`config.mk`:
```
export PLATFORM = asap7
export DESIGN_NAME = ex_muldiv_unit
export DESIGN_NICKNAME = d
export VERILOG_FILES = /design/src/rtl/ex_muldiv_unit.sv
export SDC_FILE = /design/constraint.sdc
export NUM_CORES = 1
export LEC_CHECK = 0
export BUFFER_PORTS_ARGS = -buffer_cell BUFx4_ASAP7_75t_R
export CORE_MARGIN = 1.5
export CORE_UTILIZATION = 56
export CORNER = WC
export CTS_CLUSTER_DIAMETER = 8
export DETAILED_ROUTE_END_ITERATION = 10
export PLACE_DENSITY = 0.8
export SLEW_MARGIN = 20
export SYNTH_ARGS = -nofsm -noshare
export SYNTH_HDL_FRONTEND = slang
export SYNTH_SLANG_ARGS = --single-unit
```
`constraint.sdc`:
```
# times in ps, capacitances in fF
create_clock -name Clk -period 930 [get_ports Clk]
set_input_delay 186 -clock Clk [delete_from_list [all_inputs] [get_ports Clk]]
set_output_delay 186 -clock Clk [all_outputs]
set_load 3 [all_outputs]
```
`src/rtl/ex_muldiv_unit.sv`:
```
// EX-stage iterative multiply/divide unit with architectural HI/LO.
// Shift-add multiply, restoring divide, one bit per cycle.
module ex_muldiv_unit #(
  parameter int DATA_W = 32,
  parameter int CNT_W  = 6
) (
  input  logic              Clk,
  input  logic              Rst,
  input  logic              Start,
  input  logic [1:0]        Op,
  input  logic [DATA_W-1:0] OperandA,
  input  logic [DATA_W-1:0] OperandB,
  input  logic              Flush,
  input  logic              WriteHI,
  input  logic              WriteLO,
  input  logic [DATA_W-1:0] WrData,
  output logic              Busy,
  output logic              Done,
  output logic              DivByZero,
  output logic [DATA_W-1:0] HI,
  output logic [DATA_W-1:0] LO
);

  typedef enum logic [1:0] {
    IDLE = 2'd0,
    CALC = 2'd1,
    FIX  = 2'd2
  } state_t;

  localparam int W2 = 2 * DATA_W;

  state_t            state_q, state_d;
  logic [CNT_W-1:0]  cnt_q, cnt_d;
  logic              div_q, div_d;
  logic              dz_q, dz_d;
  logic              neg_q, neg_d;
  logic              nrem_q, nrem_d;
  logic [DATA_W-1:0] a_q, a_d;
  logic [DATA_W-1:0] b_q, b_d;
  logic [W2-1:0]     acc_q, acc_d;
  logic [DATA_W-1:0] hi_q, hi_d;
  logic [DATA_W-1:0] lo_q, lo_d;
  logic              done_q, done_d;
  logic              dbz_q, dbz_d;

  logic              sgn_a, sgn_b;
  logic [DATA_W:0]   sum, rem_sh, diff;
  logic [W2-1:0]     prod;
  logic [DATA_W-1:0] quo, rem;

  always_comb begin
    sgn_a  = !Op[0] && OperandA[DATA_W-1];
    sgn_b  = !Op[0] && OperandB[DATA_W-1];
    sum    = {1'b0, acc_q[W2-1:DATA_W]}
           + (acc_q[0] ? {1'b0, a_q} : '0);
    rem_sh = {acc_q[W2-1:DATA_W], acc_q[DATA_W-1]};
    diff   = rem_sh - {1'b0, b_q};
    prod   = neg_q ? -acc_q : acc_q;
    quo    = neg_q ? -acc_q[DATA_W-1:0] : acc_q[DATA_W-1:0];
    rem    = nrem_q ? -acc_q[W2-1:DATA_W]
                    : acc_q[W2-1:DATA_W];

    state_d = state_q;
    cnt_d   = cnt_q;
    div_d   = div_q;
    dz_d    = dz_q;
    neg_d   = neg_q;
    nrem_d  = nrem_q;
    a_d     = a_q;
    b_d     = b_q;
    acc_d   = acc_q;
    hi_d    = hi_q;
    lo_d    = lo_q;
    done_d  = 1'b0;
    dbz_d   = 1'b0;

    unique case (state_q)
      IDLE: begin
        if (Start && !Flush) begin
          div_d  = Op[1];
          neg_d  = sgn_a ^ sgn_b;
          nrem_d = sgn_a;
          a_d    = sgn_a ? -OperandA : OperandA;
          b_d    = sgn_b ? -OperandB : OperandB;
          cnt_d  = '0;
          dz_d   = Op[1] && (OperandB == '0);
          if (dz_d) begin
            acc_d   = {OperandA, {DATA_W{1'b1}}};
            state_d = FIX;
          end else begin
            acc_d   = Op[1] ? {{DATA_W{1'b0}}, a_d}
                            : {{DATA_W{1'b0}}, b_d};
            state_d = CALC;
          end
        end else if (!Start) begin
          if (WriteHI) hi_d = WrData;
          if (WriteLO) lo_d = WrData;
        end
      end
      CALC: begin
        if (div_q) begin
          // negative difference means restore (keep shifted remainder)
          acc_d = diff[DATA_W]
            ? {rem_sh[DATA_W-1:0], acc_q[DATA_W-2:0], 1'b0}
            : {diff[DATA_W-1:0], acc_q[DATA_W-2:0], 1'b1};
        end else begin
          acc_d = {sum, acc_q[DATA_W-1:1]};
        end
        cnt_d = cnt_q + 1'b1;
        if (cnt_q == CNT_W'(DATA_W - 1)) state_d = FIX;
      end
      FIX: begin
        if (dz_q) begin
          hi_d = acc_q[W2-1:DATA_W];
          lo_d = acc_q[DATA_W-1:0];
        end else if (div_q) begin
          hi_d = rem;
          lo_d = quo;
        end else begin
          hi_d = prod[W2-1:DATA_W];
          lo_d = prod[DATA_W-1:0];
        end
        done_d  = 1'b1;
        dbz_d   = dz_q;
        state_d = IDLE;
      end
      default: state_d = IDLE;
    endcase

    if (Flush && state_q != IDLE) begin
      state_d = IDLE;
      hi_d    = hi_q;
      lo_d    = lo_q;
      done_d  = 1'b0;
      dbz_d   = 1'b0;
    end
  end

  always_ff @(posedge Clk or negedge Rst) begin
    if (!Rst) begin
      state_q <= IDLE;
      cnt_q   <= '0;
      div_q   <= 1'b0;
      dz_q    <= 1'b0;
      neg_q   <= 1'b0;
      nrem_q  <= 1'b0;
      a_q     <= '0;
      b_q     <= '0;
      acc_q   <= '0;
      hi_q    <= '0;
      lo_q    <= '0;
      done_q  <= 1'b0;
      dbz_q   <= 1'b0;
    end else begin
      state_q <= state_d;
      cnt_q   <= cnt_d;
      div_q   <= div_d;
      dz_q    <= dz_d;
      neg_q   <= neg_d;
      nrem_q  <= nrem_d;
      a_q     <= a_d;
      b_q     <= b_d;
      acc_q   <= acc_d;
      hi_q    <= hi_d;
      lo_q    <= lo_d;
      done_q  <= done_d;
      dbz_q   <= dbz_d;
    end
  end

  assign Busy      = (state_q != IDLE);
  assign Done      = done_q;
  assign DivByZero = dbz_q;
  assign HI        = hi_q;
  assign LO        = lo_q;

endmodule
```
==> results.md, run 1 <==
* Status: complete, no violations
* Worst Skew at 15.13 ps
* Vias in the first global route at 21.92k
* Slew Viols, Final at 0
* ANT nets after route at 0
* Clock Tree Buf Depth at 3
* Critical Path Fanout Max at 16
* Layout fillers at 2,756
* Layout Nets at 2,805
* Die W at 26.30 microns
* Area leader, netlist: DFFASRHQNx1
* Detailed-route via count at 25.40k
* CP peak stage delay at 143 ps
* First-pass GRT wire length at 13,100 microns
* CTS clock-pin slew for the worst setup and hold paths at 23 ps
* Port bufs at 170
* Crit path buf inv count at 0
* Seq/Total Area, Yosys at 0.2568
* Hold_buf cts at 0
* Final Wtd Congestion at 0.6703
* Post-detail-place hpwl at 7013 microns
* Syn Area/Cell at 0.1261 sq um
* TritonCTS buffer count at 20
* LEAKAGE at 3.563 uW
* Overall die height at 26.30 microns
* Core area at 534.1 sq um
* Start point of the critical path: acc_q[32]
* GRT M3 Usage at 0.3005
* Busiest grt layer: M2
* Seq cells post-synth at 206
* Synth Cell Area at 304.1 sq um
* Arrival @ worst endpoint at 978 ps
* Hold Fails Final Rpt at 0
* Worst r2r src: acc_q[32]
* DR pass1 iterations at 4
* Ys async rst share at 1.000
* Ys Warns at 1
* Crit path kind: flop to flop
* Max cap viols at 0
* Worst min path class: primary input to async pin
* Worst slew pin tran at 270.2 ps
* GR Util M4 at 0.04872
* Drt drc at 0
* Cells after synthesis at 2,412
* DP Worst Slack at 7.241 ps
* Setup TNS at 0 ps
* Die area at 691.7 sq um
* DR iter-0 viols at 847
* CP most frequent cell: OA21x2
* WP data required at 1043 ps
* CTS tree: done
* Initial cell density of the core at 0.5693
* Startpoint types: flop
* Fmax at 1156 MHz
* Peak supply drop at 1870 uV
* M2 Track Usage GR at 0.3455
* Tcrit/Tclk final at 0.9305
* Min Tclk post-route at 865.4 ps
* Synth area leaders: DFFASRHQNx1 26%, XNOR2x2 12%, AO21x1 6.8%
* Top FF cell, synth: DFFASRHQNx1
* Synth top area share at 0.2568
* DR WL/cell at 3.113 microns
* Cts repair resizes at 0
* Postcts setup bufs at 0
* Clk sink count at 206
* Critical path's slowest cell: DFFASRHQNx1
* Post-synth top cells: 235 x AO21x1, 229 x XNOR2x2, 206 x DFFASRHQNx1
* GR Overflow Total at 0
* Top-count cell post-synth: AO21x1
* Slew Limit Headroom at 0.1557
* Largest net degree at the start of global routing at 85
* Worst-Skew Late Latency at 134 ps
* H-tree depth at 1
* Layout cell share with drive strength beyond 1 at 0.4235
* Unrepaired setup endpoints after global routing: false
* Ports at 171
* CP Cell Sequence: FAx1 -> AO21x1 -> AO211x2 -> AO31x2 -> AND3x1 -> OA21x2 -> OA21x2 -> OR2x2 -> AND4x1 -> XNOR2x2 -> AO221x1
* P&R area growth vs syn at 10.98%
* Worst Hold Slack at 58.20 ps
* Worst Slack Setup Final at 64.63 ps
* Count of different cell masters after synthesis at 49
* Post-layout util at 0.6317
* Final wirelength at 8974 microns
* CP top delay family: compound AO/OA/AOI/OAI gates
* Rows at 85
* Power Density at 5261 nW/um^2
* Total GRT Usage at 0.1497
* N_diodes at 0
* Crit end category: flop
* Detailed-route vias per instance at 8.809
* Final setup viols at 0
* CTS root buf: BUFx8
-- kinds of logic after synthesis --
group,count (synthesis),synth area share
compound gates,794,0.2924
xor+xnor,260,0.1372
fa+ha+maj,36,0.01602
buf+inv,356,0.07025
flops,206,0.2568
other cells,1,0.0001439
simple gates,759,0.2271
-- through the flow --
stage / instance area, sq um / power, uW / std cells
2_1_floorplan: 313.9 / 1349 / 2617
4_1_cts: 336.8 / 1754 / 2881
3_3_place_gp: 327.5 / 1515 / 2845
5_1_grt: 337.4 / 1820 / 2883
6_report: 337.4 / 1775 / 2883
3_5_place_dp: 327.5 / 1529 / 2845
-- report_power, final --
| group | leakage [uW] | internal [uW] | switching (uW) |
|---|---|---|---|
| Sequential | 0.513 | 299 | 110 |
| Combinational | 2.88 | 597 | 539 |
| Clock | 0.170 | 121 | 104 |
-- routing by layer --
layer	share of wire	vias to the layer above	wire length, microns
M3	0.48	2500	4296
M6	0.0010	2	9
M5	0.035	12	317
M4	0.18	222	1580
M1	-	8816	-
M2	0.31	13843	2766
M7	0.00033	-	3
-- worst paths after layout --
kind                              to  slack (ps)  cells after the start
hold / removal             acc_q[55]          58                      1
setup reg to reg           acc_q[62]          65                     11
setup / recovery           acc_q[62]          65                     11
hold reg to reg                LO[4]          83                      1
min in group Clk               LO[4]          83                      1
max in group asynchronous   cnt_q[4]         675                      2
-- cell usage in the layout (no fill, tap or decap), drive strengths merged, types with 30 or more instances in the layout --
cell and n:
BUF 270, NOR2 91, OR3 96, OA21 166, AND2 172, NAND2 134
AO21 235, OR2 79, DFFASRHQN 206, OA211 110, AND3 83, XOR2 30
AND4 38, AO221 45, XNOR2 230, INV 176, MAJ 34, OR4 31
TIEHI 206, OAI21 47, AOI21 95
-- registers in the layout, indices dropped and copies added, names as in the netlist, 2 cells and up --
signal / flops
acc_q: 64
HI: 32
LO: 32
a_q: 32
b_q: 32
cnt_q: 6
state_q: 2
-- area by class of cell --
| class | instances | area, sq um | share of cell area |
|---|---|---|---|
| multi-input cells | 1849 | 204.6 | 0.6062 |
| flip-flops and latches | 206 | 78.09 | 0.2314 |
| repair buffers | 249 | 24.20 | 0.07172 |
| tie cells | 206 | 9.010 | 0.02670 |
| inverters | 167 | 7.348 | 0.02178 |
| clock buffers | 21 | 6.153 | 0.01823 |
| well taps | 170 | 4.957 | 0.01469 |
| clock inverters | 15 | 3.106 | 0.009203 |
Power figures use the tool's default switching activity.
==> run 2: changes to the inputs <==
==> constraint.sdc (replaced) <==
# times in ps, capacitances in fF
create_clock -name Clk -period 930 [get_ports Clk]
set_input_delay 93 -clock Clk [delete_from_list [all_inputs] [get_ports Clk]]
set_output_delay 93 -clock Clk [all_outputs]
set_load 3 [all_outputs]
==> results.md, run 2 (same netlist as run 1, synthesis figures left out) <==
* Die W at 26.30 microns
* Hold path cells at 3
* Clk sink count at 206
* Worst Reg-to-Reg Cells at 13
* Final setup viols at 0
* DR pass1 iterations at 4
* DR iter-0 viols at 768
* Drt drc at 0
* Slew Viols, Final at 0
* Post-detail-place hpwl at 6992 microns
* Clock Tree Buf Depth at 3
* Cts repair resizes at 0
* Core area at 534.1 sq um
* Worst Skew at 16.94 ps
* Finished Cell Area at 337.1 sq um
* CTS root buf: BUFx8
* Final wirelength at 8985 microns
* Startpoint types: flop
* Unrepaired setup endpoints after global routing: false
* P&R area growth vs syn at 10.86%
* Largest Register: acc_q
* First-pass GRT wire length at 13,120 microns
* Slew Limit Headroom at 0.2119
* Detailed-route via count at 25.47k
* Largest net degree at the start of global routing at 76
* Max FFs per register at 64
* WP data required at 1044 ps
* Worst-Skew Late Latency at 136 ps
* CTS tree: done
* LEAKAGE at 3.564 uW
* Die area at 691.7 sq um
* Area post-placement at 327.3 sq um
* Setup TNS at 0 ps
* Power Density at 5273 nW/um^2
* H-tree depth at 1
* Initial cell density of the core at 0.5693
* Total GRT Usage at 0.1497
* Detailed-route vias per instance at 8.848
* Rows at 85
* Worst min path class: primary input to flop
* Arrival @ worst endpoint at 943 ps
* ANT nets after route at 0
* Commonest non-fill, non-tap cells in the layout: 235 x AO21x1, 229 x XNOR2x2, 206 x DFFASRHQNx1, 206 x TIEHIx1, 171 x AND2x2
* N_diodes at 0
* Hold Fails Final Rpt at 0
* GR Overflow Total at 0
* CTS clock-pin slew for the worst setup and hold paths at 25 ps
* TritonCTS buffer count at 20
* Layout fillers at 2,705
* Min Tclk post-route at 828.8 ps
* DR WL/cell at 3.122 microns
* Port bufs at 170
* Layout cell share with drive strength beyond 1 at 0.4225
* Layout Nets at 2,801
* Vias in the first global route at 21.86k
* Status: complete, no violations
* Critical Path Fanout Max at 13
* Max cap viols at 0
* Peak supply drop at 2278 uV
* Fmax at 1207 MHz
* Worst slew pin tran at 252.2 ps
* Tcrit/Tclk final at 0.8912
* Crit path kind: flop to flop
* Ports at 171
* Overall die height at 26.30 microns
* Commonest non-fill, non-tap cell in the layout: AO21x1
* Multi-input gate area at 204.6 sq um
* Area occupied by registers at 78.09 sq um
* Final Wtd Congestion at 0.6534
* Crit end category: flop
run 2: critical path: stages (launching register included):
cell and delay (ps):
DFFASRHQNx1 105, AND2x2 47, FAx1 55, AO21x1 50, AO211x2 48, AO31x2 43, AND3x1 64, OA21x2 49
OA21x2 68, BUFx2 73, OA21x2 48, XNOR2x2 52, OA211x2 48, AO221x1 48
run 2: path summary, 6_finish.rpt:
kind | endpoint | startpoint | slack (ps)
max | acc_q[36] | acc_q[31] | 101
min | state_q[1] | Flush | 9
max reg2reg | acc_q[36] | acc_q[31] | 101
min reg2reg | HI[23] | HI[23] | 83
max in group asynchronous | b_q[1] | Rst | 724
min in group asynchronous | a_q[26] | Rst | 10
run 2: report_power, final:
part	total (uW)	leakage, uW	internal [uW]	switching, uW
Combinational	1140	2.87	597	539
Sequential	409	0.513	299	110
Clock	229	0.176	123	106
Total	1780	3.56	1020	755
run 2: per-stage QoR:
stage	setup WS (ps)	hold WS, ps	instances	util	power (uW)
3_3_place_gp	73.54	83.38	2837	0.6121	1514
2_1_floorplan	3.554	64.75	2617	-	1349
4_1_cts	125.7	4.402	2877	0.6305	1758
3_5_place_dp	66.58	84.15	2839	0.6128	1529
6_report	101.2	8.852	2878	0.6311	1777
5_1_grt	98.60	5.773	2878	0.6311	1823
run 2: per-layer routing:
| metal | up-vias | global-route usage | wire length [microns] |
|---|---|---|---|
| M1 | 8807 | - | - |
| M2 | 13879 | 0.3497 | 2813 |
| M3 | 2501 | 0.3014 | 4303 |
| M4 | 254 | 0.04072 | 1483 |
| M5 | 16 | 0.03587 | 349 |
| M6 | 8 | 0.001064 | 22 |
| M7 | - | 0.002086 | 13 |
run 2: repair_timing:
| item | CTS | global route |
|---|---|---|
| setup buffers | 0 | 0 |
| hold buffers | 3 | 0 |
| endpoints found under the hold margin | 52 | 0 |
run 2: cell type report:
type,instances,area share
Clock buffer,21,0.01834
Clock inverter,14,0.008997
Tie cell,206,0.02673
Multi-Input combinational cell,1849,0.6069
Tap cell,170,0.01471
Inverter,167,0.02180
Sequential cell,206,0.2317
Timing Repair Buffer,245,0.07085
==> run 3: changes to the inputs <==
--- a/config.mk
+++ b/config.mk
@@ -6,7 +6,7 @@
 export NUM_CORES = 1
 export LEC_CHECK = 0
 export BUFFER_PORTS_ARGS = -buffer_cell BUFx4_ASAP7_75t_R
-export CORE_MARGIN = 1.5
+export CORE_MARGIN = 0.5
 export CORE_UTILIZATION = 56
 export CORNER = WC
 export CTS_CLUSTER_DIAMETER = 8
==> results.md, run 3 (same netlist as run 1, synthesis figures left out) <==
* Slew Limit Headroom at 0.1117
* DR WL/cell at 3.031 microns
* Detailed-route via count at 25.20k
* Slew Viols, Final at 0
* P&R area growth vs syn at 11.32%
* DP Worst Slack at 57.48 ps
* Fmax at 1139 MHz
* Core area at 539.2 sq um
* CP Cell Sequence: BUFx2 -> BUFx6f -> AOI21x1 -> OR3x1 -> AO31x2 -> OA221x2 -> OA31x2 -> OA21x2 -> OA22x2 -> OA21x2 -> XOR2x2 -> AND2x2 -> NOR3x1
* Layout Nets at 2,803
* Power Density at 5304 nW/um^2
* Worst Slack Setup Final at 51.79 ps
* Max cap viols at 0
* Startpoint types: flop
* Hold Fails Final Rpt at 0
* CP peak stage delay at 101 ps
* Largest net degree at the start of global routing at 77
* GR Overflow Total at 0
* Unrepaired setup endpoints after global routing: false
* Status: complete, no violations
* WP data required at 1018 ps
* Arrival @ worst endpoint at 966 ps
* Final wirelength at 8743 microns
* DR pass1 iterations at 4
* Commonest non-fill, non-tap cell in the layout: AO21x1
* Crit end category: flop
* Worst slew pin tran at 284.3 ps
* Busiest grt layer: M2
* CTS tree: done
* Crit path kind: flop to flop
* LEAKAGE at 3.581 uW
* Post-detail-place hpwl at 6816 microns
* First-pass GRT wire length at 12,690 microns
* Crit path buf inv count at 2
* Commonest non-fill, non-tap cells in the layout: 235 x AO21x1, 229 x XNOR2x2, 206 x DFFASRHQNx1, 206 x TIEHIx1, 171 x AND2x2
* Critical Path Fanout Max at 71
* Overall die height at 24.30 microns
* CP most frequent cell: OA21x2
* CTS clock-pin slew for the worst setup and hold paths at 34 ps
* N_diodes at 0
* Cts repair resizes at 0
* Clock Tree Buf Depth at 3
* Tcrit/Tclk final at 0.9443
* Largest Register: acc_q
* GR Util M4 at 0.04532
* Initial cell density of the core at 0.5640
* Setup TNS at 0 ps
* Die W at 24.30 microns
* Worst Hold Slack at 6.392 ps
* Clk sink count at 206
* Port bufs at 170
* Critical path's slowest cell: DFFASRHQNx1
* Area post-placement at 327.2 sq um
* Rows at 86
* Post-layout util at 0.6278
* TritonCTS buffer count at 22
* Finished Cell Area at 338.5 sq um
* Ports at 171
* ANT nets after route at 0
* CTS root buf: BUFx8
* M2 Track Usage GR at 0.4025
* Die area at 590.5 sq um
* Total GRT Usage at 0.1736
* Worst min path class: primary input to flop
* Detailed-route vias per instance at 8.733
* Vias in the first global route at 21.82k
* CP top delay family: compound AO/OA/AOI/OAI gates
* Worst-Skew Late Latency at 137 ps
* Final Wtd Congestion at 0.6268
* Min Tclk post-route at 878.2 ps
* Final setup viols at 0
* H-tree depth at 1
* Peak supply drop at 2047 uV
* Drt drc at 0
* Layout cell share with drive strength beyond 1 at 0.4235
* DR iter-0 viols at 795
* Max FFs per register at 64
* Worst Skew at 19.92 ps
* GRT M3 Usage at 0.3626
[run 3: cell type report]
cell class / count / area (sq um)
inverters: 167 / 7.348
well taps: 172 / 5.016
multi-input cells: 1849 / 204.6
flip-flops and latches: 206 / 78.09
tie cells: 206 / 9.010
repair buffers: 245 / 23.97
fillers: 2753 / 200.7
clock inverters: 16 / 3.339
clock buffers: 24 / 7.144
[run 3: where the power goes]
part           switching, uW  internal [uW]
sequential               112            299
combinational            537            598
clock                    106            139
[run 3: layer usage]
metal / wire length (microns) / share of wire
M7: 0 / 0
M6: 7 / 0.00080
M5: 271 / 0.031
M4: 1498 / 0.17
M3: 4317 / 0.49
M2: 2648 / 0.30
[run 3: path summary, 6_finish.rpt]
path,to,slack (ps),startpoint,depth (start not counted)
hold / removal,state_q[1],6,Flush,3
max in group asynchronous,a_q[9],693,Rst,3
hold reg to reg,HI[21],84,HI[21],1
min in group asynchronous,b_q[15],10,Rst,2
setup reg to reg,acc_q[58],52,acc_q[0],13
setup / recovery,acc_q[58],52,acc_q[0],13
[run 3: metrics by stage]
step | instances | power [uW]
global placement | 2838 | 1511
global route | 2885 | 1838
detailed placement | 2840 | 1527
floorplan | 2617 | 1349
finish | 2885 | 1795
CTS | 2881 | 1773
[run 3: what timing repair did]
action,in CTS,in global routing
setup buffers,0,0
endpoints found under the hold margin,67,2
hold buffers,1,2
[run 3: worst reg2reg max path, stage delays in order, from the launching register on]
cell,delay (ps)
DFFASRHQNx1,101
BUFx2,81
BUFx6f,84
AOI21x1,121
OR3x1,60
AO31x2,34
OA221x2,61
OA31x2,44
OA21x2,45
OA22x2,58
OA21x2,45
XOR2x2,41
AND2x2,33
NOR3x1,21
